==> src/rtl/apb_cmd_master.sv <==
// APB requester: takes one command at a time on a valid/ready port, runs a
// SETUP/ACCESS transfer with a wait-state timeout, and returns the result.
module apb_cmd_master #(
  parameter int ADDR_W  = 8,
  parameter int DATA_W  = 8,
  parameter int TIMEOUT = 16
) (
  input  logic              pclk,
  input  logic              preset,
  input  logic              cmd_valid,
  output logic              cmd_ready,
  input  logic              cmd_write,
  input  logic [ADDR_W-1:0] cmd_addr,
  input  logic [DATA_W-1:0] cmd_wdata,
  output logic              rsp_valid,
  input  logic              rsp_ready,
  output logic [DATA_W-1:0] rsp_rdata,
  output logic              rsp_err,
  output logic              rsp_timeout,
  output logic              psel,
  output logic              penable,
  output logic              pwrite,
  output logic [ADDR_W-1:0] paddr,
  output logic [DATA_W-1:0] pwdata,
  input  logic [DATA_W-1:0] prdata,
  input  logic              pready,
  input  logic              pslverr
);

  typedef enum logic [1:0] {S_IDLE, S_SETUP, S_ACCESS, S_RESP} state_t;

  localparam int CNT_W = (TIMEOUT > 0) ? $clog2(TIMEOUT + 1) : 1;

  state_t              r_state, w_state_nx;
  logic [CNT_W-1:0]    r_cnt, w_cnt_nx;
  logic                r_psel, w_psel_nx;
  logic                r_penable, w_penable_nx;
  logic                r_pwrite, w_pwrite_nx;
  logic [ADDR_W-1:0]   r_paddr, w_paddr_nx;
  logic [DATA_W-1:0]   r_pwdata, w_pwdata_nx;
  logic                r_rsp_valid, w_rsp_valid_nx;
  logic [DATA_W-1:0]   r_rsp_rdata, w_rsp_rdata_nx;
  logic                r_rsp_err, w_rsp_err_nx;
  logic                r_rsp_timeout, w_rsp_timeout_nx;
  logic                w_timeout_hit;

  // The edge that sees pready low for the TIMEOUT-th time is the abort edge.
  assign w_timeout_hit = (TIMEOUT > 0) && (r_cnt == CNT_W'(TIMEOUT - 1));

  assign cmd_ready = (r_state == S_IDLE) && !preset;

  always_comb begin
    // NOTE: every target gets a hold default before the case, so no path can infer a latch.
    w_state_nx       = r_state;
    w_cnt_nx         = r_cnt;
    w_psel_nx        = r_psel;
    w_penable_nx     = r_penable;
    w_pwrite_nx      = r_pwrite;
    w_paddr_nx       = r_paddr;
    w_pwdata_nx      = r_pwdata;
    w_rsp_valid_nx   = r_rsp_valid;
    w_rsp_rdata_nx   = r_rsp_rdata;
    w_rsp_err_nx     = r_rsp_err;
    w_rsp_timeout_nx = r_rsp_timeout;

    unique case (r_state)
      S_IDLE: begin
        if (cmd_valid && cmd_ready) begin
          w_state_nx   = S_SETUP;
          w_cnt_nx     = '0;
          w_psel_nx    = 1'b1;
          w_penable_nx = 1'b0;
          w_pwrite_nx  = cmd_write;
          w_paddr_nx   = cmd_addr;
          w_pwdata_nx  = cmd_wdata;
        end
      end
      S_SETUP: begin
        w_state_nx   = S_ACCESS;
        w_penable_nx = 1'b1;
      end
      S_ACCESS: begin
        if (pready) begin
          w_state_nx       = S_RESP;
          w_psel_nx        = 1'b0;
          w_penable_nx     = 1'b0;
          w_rsp_valid_nx   = 1'b1;
          w_rsp_rdata_nx   = r_pwrite ? '0 : prdata;
          w_rsp_err_nx     = pslverr;
          w_rsp_timeout_nx = 1'b0;
        end else if (w_timeout_hit) begin
          w_state_nx       = S_RESP;
          w_psel_nx        = 1'b0;
          w_penable_nx     = 1'b0;
          w_rsp_valid_nx   = 1'b1;
          w_rsp_rdata_nx   = '0;
          w_rsp_err_nx     = 1'b1;
          w_rsp_timeout_nx = 1'b1;
        end else if (r_cnt != '1) begin
          w_cnt_nx = r_cnt + 1'b1;
        end
      end
      S_RESP: begin
        if (rsp_ready) begin
          w_state_nx     = S_IDLE;
          w_rsp_valid_nx = 1'b0;
        end
      end
      default: w_state_nx = S_IDLE;
    endcase
  end

  always_ff @(posedge pclk) begin
    if (preset) begin
      r_state       <= S_IDLE;
      r_cnt         <= '0;
      r_psel        <= 1'b0;
      r_penable     <= 1'b0;
      r_pwrite      <= 1'b0;
      r_paddr       <= '0;
      r_pwdata      <= '0;
      r_rsp_valid   <= 1'b0;
      r_rsp_rdata   <= '0;
      r_rsp_err     <= 1'b0;
      r_rsp_timeout <= 1'b0;
    end else begin
      // NOTE: non-blocking so every register samples the pre-edge values.
      r_state       <= w_state_nx;
      r_cnt         <= w_cnt_nx;
      r_psel        <= w_psel_nx;
      r_penable     <= w_penable_nx;
      r_pwrite      <= w_pwrite_nx;
      r_paddr       <= w_paddr_nx;
      r_pwdata      <= w_pwdata_nx;
      r_rsp_valid   <= w_rsp_valid_nx;
      r_rsp_rdata   <= w_rsp_rdata_nx;
      r_rsp_err     <= w_rsp_err_nx;
      r_rsp_timeout <= w_rsp_timeout_nx;
    end
  end

  assign psel        = r_psel;
  assign penable     = r_penable;
  assign pwrite      = r_pwrite;
  assign paddr       = r_paddr;
  assign pwdata      = r_pwdata;
  assign rsp_valid   = r_rsp_valid;
  assign rsp_rdata   = r_rsp_rdata;
  assign rsp_err     = r_rsp_err;
  assign rsp_timeout = r_rsp_timeout;

endmodule
==> config.mk <==
export PLATFORM = asap7
export DESIGN_NAME = apb_cmd_master
export DESIGN_NICKNAME = d
export VERILOG_FILES = /design/src/rtl/apb_cmd_master.sv
export SDC_FILE = /design/constraint.sdc
export NUM_CORES = 1
export LEC_CHECK = 0
export ABC_AREA = 0
export BUFFER_PORTS_ARGS = -buffer_cell BUFx2_ASAP7_75t_R
export CAP_MARGIN = 5
export CORE_ASPECT_RATIO = 2
export CORE_MARGIN = 1.5
export CORE_UTILIZATION = 40
export CORNER = TC
export CTS_CLUSTER_SIZE = 10
export DETAILED_ROUTE_END_ITERATION = 16
export PLACE_DENSITY_LB_ADDON = 0.12
export SLEW_MARGIN = 30
export SYNTH_ARGS = -nofsm -noshare
export SYNTH_HDL_FRONTEND = slang
export SYNTH_SLANG_ARGS = --single-unit
export TNS_END_PERCENT = 10
==> constraint.sdc <==
# times in ps, capacitances in fF
create_clock -name pclk -period 540 [get_ports pclk]
set_clock_uncertainty 15 [all_clocks]
set_input_delay 54 -clock pclk [delete_from_list [all_inputs] [get_ports pclk]]
set_output_delay 54 -clock pclk [all_outputs]
set_load 5 [all_outputs]
==> asap7_excerpts/config.mk <==
# Excerpt of asap7/config.mk
# A value set with ?= is a default, which the design's own settings replace.
export DONT_USE_CELLS          = *x1p*_ASAP7* *xp*_ASAP7*
export DONT_USE_CELLS          += SDF* ICG*
export IO_PLACER_H             ?= M4
export IO_PLACER_V             ?= M5
export PLACE_DENSITY ?= 0.60
export MIN_ROUTING_LAYER       ?= M2
export MIN_CLK_ROUTING_LAYER   ?= M4
export MAX_ROUTING_LAYER       ?= M7
==> asap7_excerpts/tech.lef <==
# Excerpt of asap7/lef/asap7_tech_1x_201209.lef
LAYER M2
  TYPE ROUTING ;
  DIRECTION HORIZONTAL ;
  WIDTH 0.018 ;
  PITCH 0.045 0.036 ;
END M2
LAYER M3
  TYPE ROUTING ;
  DIRECTION VERTICAL ;
  PITCH 0.036 ;
  WIDTH 0.018 ;
END M3
LAYER M4
  TYPE ROUTING ;
  DIRECTION HORIZONTAL ;
  PITCH 0.048 ;
  WIDTH 0.024 ;
END M4
LAYER M5
  TYPE ROUTING ;
  DIRECTION VERTICAL ;
  PITCH 0.048 ;
  WIDTH 0.024 ;
END M5
LAYER M6
  TYPE ROUTING ;
  DIRECTION HORIZONTAL ;
  PITCH 0.064 ;
  WIDTH 0.032 ;
END M6
LAYER M7
  TYPE ROUTING ;
  DIRECTION VERTICAL ;
  PITCH 0.064 ;
  WIDTH 0.032 ;
  TYPE ROUTING ;
  DIRECTION VERTICAL ;
END M7
# Excerpt of asap7/lef/asap7sc7p5t_28_R_1x_220121a.lef
SITE asap7sc7p5t
  CLASS CORE ;
  SIZE 0.054 BY 0.270 ;
END asap7sc7p5t
==> asap7_excerpts/setRC.tcl <==
# Excerpt of asap7/setRC.tcl
# kohm/um and fF/um, for estimates until the routed wires are extracted.
set_layer_rc -layer M2 -resistance 4.62311E-02 -capacitance 1.84542E-01
set_layer_rc -layer M3 -resistance 3.63251E-02 -capacitance 1.53955E-01
set_layer_rc -layer M4 -resistance 2.03083E-02 -capacitance 1.89434E-01
set_layer_rc -layer M5 -resistance 1.93005E-02 -capacitance 1.71593E-01
set_layer_rc -layer M6 -resistance 1.18619E-02 -capacitance 1.76146E-01
set_layer_rc -layer M7 -resistance 1.25311E-02 -capacitance 1.47030E-01
set_wire_rc -signal -resistance 3.23151E-02 -capacitance 1.73323E-01
set_wire_rc -clock -resistance 5.13971E-02 -capacitance 1.44549E-01
==> asap7_excerpts/cells.lib <==
/* Parts of the Liberty data used for synthesis and timing (excerpt, values as in the source). It
   holds, for a selection of cell families, the type with the most instances after synthesis of run
   1. Some cells of the worst setup path after synthesis of run 1 are included. Some of that path's
   arcs have their delay table, in full. Further tables are examples, with their first few index
   points only. Units and nominal conditions, the same in each file, are given once. Everything else
   is left out. */
/* asap7/lib/NLDM/asap7sc7p5t_AO_RVT_TT_nldm_211120.lib.gz */
library (asap7sc7p5t_AO_RVT_TT_nldm_211120) {
  delay_model : table_lookup;
  capacitive_load_unit (1,ff);
  leakage_power_unit : "1pW";
  time_unit : "1ps";
  voltage_unit : "1V";
  nom_temperature : 25;
  nom_voltage : 0.7;
  operating_conditions (PVT_0P7V_25C) {
    process : 1;
    temperature : 25;
    voltage : 0.7;
  }
  lu_table_template (delay_template_7x7_x1) {
    variable_1 : input_net_transition;
    variable_2 : total_output_net_capacitance;
  }
  cell (AO21x1_ASAP7_75t_R) {
    area : 0.08748;
    leakage_power () {
      value : 121.333;
    }
    pin (Y) {
      direction : output;
      function : "(A1 * A2) + (B)";
    }
    pin (A1) {
      direction : input;
      capacitance : 0.556025;
    }
    pin (A2) {
      direction : input;
      capacitance : 0.57002;
    }
    pin (B) {
      direction : input;
      capacitance : 0.570737;
    }
  }
  cell (AOI21x1_ASAP7_75t_R) {
    area : 0.11664;
    pin (Y) {
      direction : output;
      function : "(!A1 * !B) + (!A2 * !B)";
      timing () {
        related_pin : "A1";
        timing_sense : negative_unate;
        timing_type : combinational;
        cell_rise (delay_template_7x7_x1) {
          index_1 ("5, 10, 20, 40, 80, 160, 320");
          index_2 ("0.36, 0.72, 1.44, 2.88, 5.76, 11.52, 23.04");
          values ( \
            "8.22399, 9.76198, 12.7172, 18.4167, 29.631, 51.928, 96.4664", \
            "9.4793, 11.0027, 13.9756, 19.7324, 31.0021, 53.3398, 97.9314", \
            "11.3523, 13.1862, 16.4899, 22.2574, 33.635, 56.0495, 100.545", \
            "14.0244, 16.2676, 20.1967, 27.066, 38.7575, 61.2457, 105.968", \
            "17.652, 20.5983, 25.655, 34.1031, 48.176, 71.9546, 116.575", \
            "22.6712, 26.352, 33.1994, 44.1674, 61.6613, 90.2957, 138.16", \
            "30.0148, 35.0415, 43.6457, 58.3242, 81.2766, 117.094, 175.025" \
          );
        }
      }
    }
    pin (A1) {
      direction : input;
      capacitance : 1.11252;
    }
    pin (A2) {
      direction : input;
      capacitance : 0.963289;
    }
    pin (B) {
      direction : input;
      capacitance : 1.13437;
    }
  }
}
/* asap7/lib/NLDM/asap7sc7p5t_INVBUF_RVT_TT_nldm_220122.lib.gz */
library (asap7sc7p5t_INVBUF_RVT_TT_nldm_211120) {
  cell (INVx1_ASAP7_75t_R) {
    area : 0.04374;
    leakage_power () {
      value : 51.1588;
    }
    pin (Y) {
      direction : output;
      function : "!A";
    }
    pin (A) {
      direction : input;
      capacitance : 0.619928;
    }
  }
}
/* asap7/lib/NLDM/asap7sc7p5t_OA_RVT_TT_nldm_211120.lib.gz */
library (asap7sc7p5t_OA_RVT_TT_nldm_211120) {
  lu_table_template (delay_template_7x7_x1) {
    variable_1 : input_net_transition;
    variable_2 : total_output_net_capacitance;
  }
  cell (OA21x2_ASAP7_75t_R) {
    area : 0.10206;
    pin (Y) {
      direction : output;
      function : "(A1 * B) + (A2 * B)";
      timing () {
        related_pin : "A2";
        timing_sense : positive_unate;
        timing_type : combinational;
        cell_fall (delay_template_7x7_x1) {
          index_1 ("5, 10, 20, 40, 80, 160, 320");
          index_2 ("1.44, 2.88, 5.76, 11.52, 23.04, 46.08, 92.16");
          values ( \
            "23.7496, 27.2029, 32.9431, 43.0255, 62.0723, 99.6304, 174.522", \
            "25.1128, 28.5773, 34.3032, 44.415, 63.4473, 101.005, 175.893", \
            "28.2634, 31.7266, 37.4671, 47.5623, 66.6215, 104.268, 179.098", \
            "34.282, 37.7652, 43.53, 53.5663, 72.6427, 110.264, 185.039", \
            "42.9291, 46.6267, 52.5942, 62.9456, 82.053, 119.585, 194.456", \
            "55.0393, 59.0121, 65.3016, 75.7632, 95.0174, 132.842, 207.39", \
            "71.4792, 75.9554, 82.7653, 93.5677, 112.82, 150.28, 225.441" \
          );
        }
      }
    }
    pin (A1) {
      direction : input;
      capacitance : 0.554684;
    }
    pin (A2) {
      direction : input;
      capacitance : 0.584891;
    }
    pin (B) {
      direction : input;
      capacitance : 0.572654;
    }
  }
}
/* asap7/lib/NLDM/asap7sc7p5t_SEQ_RVT_TT_nldm_220123.lib */
library (asap7sc7p5t_SEQ_RVT_TT_nldm_220123) {
  lu_table_template (delay_template_7x7) {
    variable_1 : input_net_transition;
    variable_2 : total_output_net_capacitance;
  }
  power_lut_template (passive_power_template_7x1) {
    variable_1 : input_transition_time;
  }
  cell (DFFHQNx1_ASAP7_75t_R) {
    area : 0.2916;
    leakage_power () {
      value : 229.737;
    }
    pin (QN) {
      direction : output;
      function : "IQN";
      timing () {
        related_pin : "CLK";
        timing_sense : non_unate;
        timing_type : rising_edge;
        cell_fall (delay_template_7x7) {
          index_1 ("5, 10, 20, 40, 80, 160, 320");
          index_2 ("0.72, 1.44, 2.88, 5.76, 11.52, 23.04, 46.08");
          values ( \
            "45.3965, 50.6291, 58.9449, 71.3712, 92.0028, 130.155, 205.035", \
            "47.1353, 52.3665, 60.6831, 73.1098, 93.7363, 131.906, 206.78", \
            "50.4067, 55.6394, 63.9543, 76.3841, 97.0178, 135.181, 210.049", \
            "56.0443, 61.2689, 69.5821, 82.014, 102.663, 140.816, 215.688", \
            "63.7522, 69.0054, 77.3232, 89.7627, 110.403, 148.556, 223.446", \
            "74.2208, 79.4393, 87.7537, 100.194, 120.85, 159.017, 233.905", \
            "88.24, 93.4425, 101.744, 114.199, 134.848, 173.039, 247.907" \
          );
        }
      }
    }
    pin (CLK) {
      direction : input;
      capacitance : 0.474736;
      internal_power () {
        when : "(!D * !QN)";
        fall_power (passive_power_template_7x1) {
          index_1 ("5, 10, 20");
          values ( \
            "0.573837, 0.570405, 0.564506" \
          );
        }
      }
    }
    pin (D) {
      direction : input;
      capacitance : 0.558822;
    }
    ff (IQN,IQNN) {
      clocked_on : "CLK";
      next_state : "!D";
    }
  }
}
# Yosys cells after proc, flatten, opt, wreduce, memory -nomap -nowiden
# Index checks and enable logic that the tools add are counted.
# classes
reduce_logical,15
addsub,1
n_mux,25
eq_ne,11
# ops
op,count
8-bit two-way mux,3
5-bit two-way mux,4
3-bit AND reduction,4
5-bit one-hot mux with 2 select lines,1
1-bit two-way mux,9
2-bit two-way mux,4
"2-bit inequality test, second input constant",4
2-bit one-hot mux with 4 select lines,1
2-bit nonzero test,3
"5-bit by 1-bit adder with 5-bit output, second input constant",1
"5-bit by 4-bit equality test with 1-bit output, second input constant",1
"5-bit inequality test, second input constant",1
5-bit AND reduction,1
"2-bit equality test, second input constant",2
1-bit one-hot mux with 2 select lines,2
2-bit AND reduction,2
"3-bit inequality test, second input constant",1
1-bit one-hot mux with 3 select lines,1
3-bit nonzero test,1
"2-bit by 1-bit equality test with 1-bit output, second input constant",1
1-bit logical AND,2
2-bit zero test,1
"2-bit by 1-bit inequality test with 1-bit output, second input constant",1
1-bit zero test,1
# word_totals
register_bits,37

# Longest topological paths before layout
# Gate-level depths: netlist of run 1.
# depth
ltp_word,5
mapped_depth,6
depth_no_buf,4

# Worst setup path after synthesis of run 1
# Ideal clock, no wire load.
# synth_path
path_kind,register to register
start,reg r_cnt[1]
end,reg r_state[0]
setup_time_ps,21.6
t_arrival_ps,210.8
slack_ps,292.6
path_stages_with_launch,6
synth_period_minus_slack_ps,247.4
path_cell_list,DFFHQNx1 > OR4x1 > OA21x2 > OR3x2 > BUFx6f > AOI21x1
# synth_via
elab_chain_len,3
# synth_rtl
item,line,text
from (decl),35,"logic [CNT_W-1:0] r_cnt, w_cnt_nx;"
from (signal assigned),129,r_cnt <= w_cnt_nx;
5-bit by 4-bit equality test with 1-bit output,48,assign w_timeout_hit = (TIMEOUT > 0) && (r_cnt == CNT_W'(TIMEOUT - 1));
3-bit inequality test (no line),n/a,
3-bit AND reduction (no line),n/a,
to (signal assigned),128,r_state <= w_state_nx;
to (decl),34,"state_t r_state, w_state_nx;"
# Every way passes these cells.
# A chain may end at the register's enable or synchronous reset.

# Worst setup path after layout of run 1
# layout_path
start,reg r_state[1]
end,reg r_cnt[2]
# layout_via
elab_chain_len,5
word_cells_on_any_way,11
# layout_rtl
item,line,text
2-bit zero test,"50, 66",
1-bit logical AND,50,assign cmd_ready = (r_state == S_IDLE) && !preset;
1-bit logical AND,68,if (cmd_valid && cmd_ready) begin
2-bit by 1-bit inequality test with 1-bit output (no line),n/a,
5-bit AND reduction (no line),n/a,
# Several ways; a longest one is shown, not always the timed one.

# Cells and area after synthesis of run 1, for the excerpt's cell types
# synth_cell_usage
lib_cell,count,area_um2
INVx1,38,1.662
DFFHQNx1,37,10.789
AO21x1,21,1.837
OA21x2,6,0.612
AOI21x1,4,0.467
other types (20),83,7.946
total,189,23.313

# Cell delays on the worst setup path before layout of run 1
# Ideal clock, no wire load.
# synth_launch
path_kind,register to register
launch_clk_at_ps,0.0
# synth_arcs
lib_cell,arc,edges,in_slew_ps,load_fF,arc_delay_ps
DFFHQNx1,CLK to QN,rise to fall,0.0,2.68,56.0
OR4x1,D to Y,fall to fall,33.6,2.07,48.8
OA21x2,A2 to Y,fall to fall,23.4,0.58,27.2
OR3x2,C to Y,fall to fall,8.6,4.07,42.7
BUFx6f,A to Y,fall to fall,23.6,6.63,25.2
AOI21x1,A1 to Y,fall to rise,12.5,0.56,10.8
# synth_path_end
t_arrival_ps,210.8
t_required_ps,503.4
slack_ps,292.6

==> metrics.yaml, run 1 <==
num_vias: 1795
wl_m2_microns: 175
switching_share: 0.2917
slew_headroom: 0.5540
power_mw: 0.1833
synth.net_count: 220
cts.reportedPaths.clkPinSlew_ps: 34
start_kind: "flip-flop"
nets: 291
place.gp.congestion: 0.5237
ant_nets: 0
routed_wl_microns: 509
tns_ps: 0
core_sq_um: 56.29
viasPerCell: 5.295
timing.final.crit_period_ps: 303.0
min_path_type: "in -> reg"
crit_required_ps: 576
cp.buffers_inverters: 1
ctsResizeCount: 0
clockBufferDepth: 2
critical_path_depth: 4
power_frac_comb: 0.223
status: "completed"
grt_pass1_wl_microns: 818
fp-row-count: 39
pwr-share-clk: 0.273
grt_pass1_vias: 1747
r2r_end: "r_cnt[2]"
p_per_area_nw_per_um2: 5919
drv_cap: 0
rsz0062_at_grt: "no"
final_util: 0.5501
grt-ovfl-total: 0
ios: 62
cts_made_buffers: 5
cts.sinks: 37
ys_async_sr_fraction: 0
fin_crit_sh: 0.5611
first_pass_iters: 2
start_util: 0.4141
cp_top_family: "compound AO/OA/AOI/OAI gates"
dp_hpwl_microns: 382.1
reg2reg_from: "r_state[1]"
path_cells: "INVx2 > OR3x1 > OA211x2 > OA21x2"
fmax_ghz: 3.300
p_int_mw: 0.1298
drive_gt1_frac: 0.4100
finalHoldViolations: 0
syn_area_sq_um: 23.31
cts_tree: "built"
syn_inst: 189
cts_setup_buffers: 0
detail_route.wl_per_cell_microns: 1.501
synth_commonest_cells: "INVx1, DFFHQNx1, AO21x1, AND3x1, BUFx2"
power_frac_seq: 0.504
ys_top_cells_by_area: "DFFHQNx1, AO21x1, INVx1"
ys_seq_area_frac: 0.4628
maxSlewViolCount: 0
yosys.area.top_type: "DFFHQNx1"
clkLatencyLatePin_ps: 52
root_buffer: "BUFx2"
track_usage: 0.05454
grt_max_degree: 30
die_height_microns: 13.80
slowest_delay_ps: 85
yosys_warnings: 1
irDropWorstVdd_uv: 2422
dieArea_sq_um: 115.9
tightest_slew_ps: 142.7
cp.arrival_ps: 339
ctsHtreeMaxLevel: 2
reg2reg_depth: 4
critical_path_class: "reg -> reg"
drt_first_iter_violations: 23
yosys.cell_count.top_type: "INVx1"
crit_start: "r_state[1]"
area_growth_pct: 32.84
crit_slowest_cell: "DFFHQNx1"
r2r_slack_ps: 237
p_switching_mw: 0.05347
synth.avg_cell_area_sq_um: 0.1233
diodes: 0
dieWidth_microns: 8.398
end_kind: "flip-flop"
drc: 0
power_leakage_nw: 27.05
setup_viol: 0
wl_m4_microns: 57
ys_types: 25
cts_hold_buf: 0
critPathCapture: "r_cnt[2]"
synth_top_area_share: 0.4628
io_buffers: 61
ys.flop_type: "DFFHQNx1"
ys_ff_latch: 37
worstPathMaxFanout: 20
wl_m3_microns: 249
-- sequential cells by signal, indices dropped and copies added, names as in the netlist --
signal / flops
psel: 1
r_cnt: 5
pwdata: 8
penable: 1
rsp_err: 1
rsp_rdata: 8
r_state: 2
rsp_valid: 1
rsp_timeout: 1
pwrite: 1
paddr: 8
-- layer usage --
layer / GRT usage / vias to the layer above / part of all wire
M1: - / 764 / -
M2: 0.1026 / 910 / 0.34
M3: 0.1088 / 92 / 0.49
M4: 0.03263 / 29 / 0.11
M5: 0.02351 / 0 / 0.051
M6: 0 / 0 / 0
M7: 0 / - / 0
-- power by group through the flow --
stage	sequential (mW)	clock [mW]	combinational (mW)
after global placement	0.0961	0	0.0393
final	0.0924	0.0501	0.0409
after detailed placement	0.0960	0	0.0393
after global routing	0.0927	0.0535	0.0430
after CTS	0.0924	0.0510	0.0395
after floorplan	0.0946	0	0.0304
-- stage by stage --
stage | instance area [sq um] | instances | hold WS (ps) | setup slack (ps)
after floorplan | 23.31 | 189 | 40.90 | 292.6
after global placement | 29.00 | 315 | 44.94 | 229.9
after detailed placement | 29.00 | 315 | 43.68 | 228.1
after CTS | 29.80 | 323 | 0.1679 | 237.5
after global routing | 30.97 | 339 | 0.1702 | 222.6
final | 30.97 | 339 | 2.550 | 237.0
-- worst min path at each step --
| stage | end | slack, ps | cells past startpoint | start |
|---|---|---|---|---|
| global placement | rsp_timeout | 45 | 1 | rsp_timeout |
| CTS | pwdata[4] | 0.2 | 2 | cmd_wdata[4] |
| floorplan | rsp_timeout | 41 | 1 | rsp_timeout |
| global route | pwdata[0] | 0.2 | 2 | cmd_wdata[0] |
| detailed placement | rsp_err | 44 | 1 | rsp_err |
| finish | pwdata[0] | 3 | 2 | cmd_wdata[0] |
-- layout by cell type (no fill, tap or decap), drive strengths merged --
master	synthesis	routed
DFFHQN	37	37
NOR3	1	1
OR2	1	1
AO21	28	28
AOI221	1	1
BUF	14	86
AND4	2	2
AOI21	4	4
AND3	18	18
NOR2	10	10
OA211	3	3
AOI211	1	1
NAND2	6	6
AND2	1	1
INV	39	39
OA21	6	6
AND5	9	9
OR3	6	6
OR4	2	2
-- worst register-to-register path: cells and delay by family, from the launching register on --
family,cells,stage delay [ps]
simple gates,1,78
flops,1,85
compound gates,2,97
buf+inv,1,28
-- kinds of logic (layout without fill, tap and decap cells) --
group,after synthesis,count (layout),share of synthesized area
AOI/OAI and AO/OA,43,43,0.1870
buffers and inverters,53,125,0.1220
DFF,37,37,0.4628
and+or+nand+nor,56,56,0.2283
-- area by class of cell --
class | count | area, sq um
Tap cell | 78 | 2.274
Inverter | 39 | 1.720
Clock buffer | 8 | 0.8019
Fill cell | 298 | 25.33
Multi-Input combinational cell | 99 | 9.681
Timing Repair Buffer | 78 | 5.701
Sequential cell | 37 | 10.79
No activity file was read; power rests on OpenSTA's default activity.
==> inputs of run 2 (changes only) <==
clock period = 290 ps   (was 540 ps; I/O delays follow)
==> run 2 against run 1 <==
Effect of this change:
- hold slack better by 7.9 ps
- sequential power rose by 85%
- sequential cell count unchanged
- sequential share of layout area decreased by 2.8 points
- highest routed layer unchanged
- critical path type unchanged
- critical path depth increased by 1
- register-to-register slack worse by 220 ps
- critical endpoint is now r_state[0]
- die area is the same
- count of clock-buffer cells in the layout decreased by 1
==> metrics.yaml, run 2 (same netlist as run 1, synthesis figures left out) <==
cts_hold_buf: 48
tightest_slew_ps: 73.92
dieArea_sq_um: 115.9
first_pass_iters: 3
hold_path_depth: 3
grt_pass1_vias: 2023
viasPerCell: 5.294
ant_nets: 0
end_kind: "flip-flop"
ctsHtreeMaxLevel: 2
cts.reportedPaths.clkPinSlew_ps: 33
timing.final.crit_period_ps: 269.6
wl_m3_microns: 290
clkLatencyLatePin_ps: 52
place_ws_ps: 37.28
root_buffer: "BUFx2"
nets: 330
maxSlewViolCount: 0
diodes: 0
fin_crit_sh: 0.9296
rsz0062_at_grt: "no"
cts.sinks: 37
reg2reg_depth: 5
crit_required_ps: 317
ios: 62
start_util: 0.4141
area_growth_pct: 44.34
die_height_microns: 13.80
reg2reg_from: "r_cnt[1]"
cp.arrival_ps: 297
worstPathMaxFanout: 14
multi_input_area_sq_um: 9.681
status: "completed"
fmax_ghz: 3.709
critical_path_class: "reg -> reg"
hold_start: "pready"
switching_share: 0.3046
tns_ps: 0
setup_ws_ps: 20.40
power_frac_comb: 0.261
cts_tree: "built"
min_path_type: "in -> reg"
fp-row-count: 39
p_per_area_nw_per_um2: 9928
layout_commonest_cell: "BUFx2"
core_sq_um: 56.29
dp_hpwl_microns: 410.3
finalHoldViolations: 0
grt-ovfl-total: 0
wl_m4_microns: 54
p_int_mw: 0.2323
detail_route.wl_per_cell_microns: 1.499
dieWidth_microns: 8.398
cts_made_buffers: 5
drt_first_iter_violations: 49
n_fill_cell: 327
clockBufferDepth: 2
seqCellArea_sq_um: 10.79
pwr-share-clk: 0.226
drc: 0
start_kind: "flip-flop"
final_cell_mix: "BUFx2, INVx1, DFFHQNx1"
cts_setup_buffers: 0
irDropWorstVdd_uv: 4893
hold_end: "rsp_timeout"
power_leakage_nw: 29.75
setup_viol: 0
drv_cap: 0
track_usage: 0.06128
p_switching_mw: 0.1018
ctsResizeCount: 0
r2r_end: "r_state[0]"
io_buffers: 61
place.gp.congestion: 0.5344
r2r_slack_ps: 20
num_vias: 1996
routed_wl_microns: 565
grt_max_degree: 21
drive_gt1_frac: 0.4849
slew_headroom: 0.7690
wl_m2_microns: 190
power_frac_seq: 0.513
grt_pass1_wl_microns: 910
run 2: changes by cell type in the layout (fill, tap and decap cells not counted):
cell    delta
BUFx3      +6
BUFx4f     -1
BUFx10     -1
BUFx2     +34
run 2: how the worst max path moves through the flow:
stage / startpoint / endpoint / slack, ps / cells past startpoint
after global routing: r_cnt[1] / r_state[0] / 15 / 5
final: r_cnt[1] / r_state[0] / 20 / 5
after detailed placement: r_cnt[1] / rsp_rdata[1] / 37 / 4
after CTS: r_cnt[1] / r_state[0] / 22 / 5
after floorplan: r_cnt[1] / r_state[0] / 43 / 5
after global placement: r_cnt[1] / rsp_rdata[5] / 40 / 4
run 2: cell type report:
cell class                 count  share of cell area
tap                           78             0.06759
sequential                    37              0.3206
timing repair buffer         117              0.2565
inverter                      39             0.05113
clock buffer                   7             0.01646
multi-input combinational     99              0.2877
run 2: stage by stage:
| step | instance area, sq um | util | hold WS [ps] | std cells | total power, mW |
|---|---|---|---|---|---|
| global placement | 29.52 | 0.5245 | 38.86 | 321 | 0.2543 |
| finish | 33.65 | 0.5978 | 10.48 | 377 | 0.3341 |
| CTS | 33.58 | 0.5965 | 0.9310 | 376 | 0.3357 |
| detailed placement | 29.52 | 0.5245 | 39.04 | 321 | 0.2544 |
| floorplan | 23.31 | - | 22.20 | 189 | 0.2328 |
| global route | 33.65 | 0.5978 | 6.063 | 377 | 0.3446 |
run 2: power by group through the flow:
stage               logic [mW]  clock network (mW)  registers (mW)
floorplan               0.0566                   0           0.176
global placement        0.0762                   0           0.178
global route            0.0913              0.0814           0.172
detailed placement      0.0764                   0           0.178
finish                  0.0873              0.0755           0.171
CTS                     0.0874              0.0768           0.171
run 2: worst max-delay path: stages, from the launching register on:
cell and delay [ps]:
DFFHQNx1 68, OR4x1 51, OA21x2 28, OR3x2 57, AOI21x1 17, BUFx2 21
run 2: per-layer routing:
layer / track usage / vias to the layer above / share of wire
M1: - / 841 / -
M2: 0.1063 / 1026 / 0.34
M3: 0.1300 / 99 / 0.51
M4: 0.03481 / 30 / 0.096
M5: 0.02726 / 0 / 0.051
M6: 0 / 0 / 0
M7: 0 / - / 0
==> inputs of run 3 (changes only) <==
clock period = 260 ps   (was 290 ps; I/O delays follow)
==> run 3 against run 2 <==
Effect of this change:
- setup slack worse by 11 ps
- sequential power up 11%
- core utilization up 0.54 points
- critical path type unchanged
- largest cell class unchanged
==> metrics.yaml, run 3 (same netlist as run 1, synthesis figures left out) <==
slowest_delay_ps: 62
whs_ps: 7.191
root_buffer: "BUFx2"
slew_headroom: 0.8029
tightest_slew_ps: 63.08
reg2reg_from: "r_cnt[0]"
critPathCapture: "rsp_rdata[6]"
critical_path_class: "reg -> reg"
wl_m2_microns: 194
fp-row-count: 39
reg2reg_depth: 4
drt_first_iter_violations: 14
dieWidth_microns: 8.398
final_cell_mix: "BUFx2, INVx1, DFFHQNx1"
p_switching_mw: 0.1129
cp_top_family: "simple AND/OR/NAND/NOR gates"
switching_share: 0.3022
power_frac_seq: 0.509
cts_made_buffers: 5
drive_gt1_frac: 0.4884
maxSlewViolCount: 0
power_leakage_nw: 30.44
grt-ovfl-total: 0
cts.reportedPaths.clkPinSlew_ps: 32
fin_crit_sh: 0.9622
die_height_microns: 13.80
multi_input_area_sq_um: 9.681
ios: 62
detail_route.wl_per_cell_microns: 1.462
ant_nets: 0
crit_start: "r_cnt[0]"
cp.arrival_ps: 286
rsz0062_at_grt: "no"
area_growth_pct: 45.66
core_sq_um: 56.29
grt_max_degree: 22
n_fill_cell: 346
power_frac_comb: 0.268
timing.final.crit_period_ps: 250.2
grt_pass1_vias: 2002
viasPerCell: 5.274
tns_ps: 0
ctsHtreeMaxLevel: 2
drc: 0
cts.sinks: 37
r2r_slack_ps: 10
p_int_mw: 0.2606
nets: 332
cp.buffers_inverters: 0
start_kind: "flip-flop"
dieArea_sq_um: 115.9
r2r_end: "rsp_rdata[6]"
status: "completed"
drv_cap: 0
io_buffers: 61
first_pass_iters: 4
end_kind: "flip-flop"
p_per_area_nw_per_um2: 11000
worstPathMaxFanout: 14
routed_wl_microns: 554
place.gp.congestion: 0.5441
min_path_type: "in -> reg"
grt_pass1_wl_microns: 891
fmax_ghz: 3.997
layout_commonest_cell: "BUFx2"
finalHoldViolations: 0
clockBufferDepth: 2
seqCellArea_sq_um: 10.79
clkLatencyLatePin_ps: 53
pwr-share-clk: 0.223
num_vias: 1999
start_util: 0.4141
diodes: 0
path_cells: "OR4x1 > OA21x2 > OR3x2 > AO21x2"
crit_required_ps: 296
cts_tree: "built"
crit_slowest_cell: "DFFHQNx1"
irDropWorstVdd_uv: 7070
wl_m4_microns: 55
setup_viol: 0
track_usage: 0.06009
dp_hpwl_microns: 408
wl_m3_microns: 271
critical_path_depth: 4
run 3: metrics by stage:
stage          area, sq um  worst slack, ps  power [mW]  utilization  std cells
2_1_floorplan        23.31            12.58      0.2596            -        189
3_3_place_gp         29.82            17.01      0.2852       0.5297        323
3_5_place_dp         29.82            15.55      0.2854       0.5297        323
4_1_cts              33.87            8.172      0.3748       0.6017        378
5_1_grt              33.96           0.5813      0.3852       0.6032        379
6_report             33.96            9.835      0.3735       0.6032        379
run 3: worst min path at each step:
stage | start | end | slack [ps] | depth (start not counted)
finish | pready | rsp_timeout | 7 | 3
global route | cmd_wdata[2] | pwdata[2] | 3 | 4
CTS | pready | rsp_timeout | 5 | 3
detailed placement | cmd_addr[7] | paddr[7] | 36 | 2
global placement | cmd_addr[5] | paddr[5] | 36 | 2
floorplan | cmd_addr[0] | paddr[0] | 19 | 1
run 3: repair_timing:
action                                  4_1_cts  5_1_grt
endpoints found under the setup margin        0        1
endpoints found under the hold margin        30        0
setup buffers                                 0        1
gates resized for setup                       0        0
hold buffers                                 48        0
run 3: layout make-up:
type	instances	share of cell area
Clock buffer	7	0.01632
Inverter	39	0.05067
Multi-Input combinational cell	99	0.2851
Sequential cell	37	0.3177
Tap cell	78	0.06698
Timing Repair Buffer	119	0.2632
run 3: worst register-to-register path: cells and delay by family, from the launching register on:
kind               cells  stage delay [ps]
AOI/OAI and AO/OA      2               66
DFF                    1               62
and+or+nand+nor        2              106
run 3: layer usage:
layer / up-vias / GRT usage / part of all wire
M1: 845 / - / -
M6: 0 / 0 / 0
M5: 0 / 0.02930 / 0.060
M3: 114 / 0.1210 / 0.49
M2: 1001 / 0.1131 / 0.35
M7: - / 0 / 0
M4: 39 / 0.03046 / 0.099
run 3: power groups by stage:
stage               Clock, mW  Sequential [mW]  Combinational (mW)
floorplan                   0            0.197              0.0631
global placement            0            0.198              0.0873
detailed placement          0            0.198              0.0875
CTS                    0.0845            0.191              0.0997
global route           0.0897            0.191               0.105
finish                 0.0834            0.190               0.100
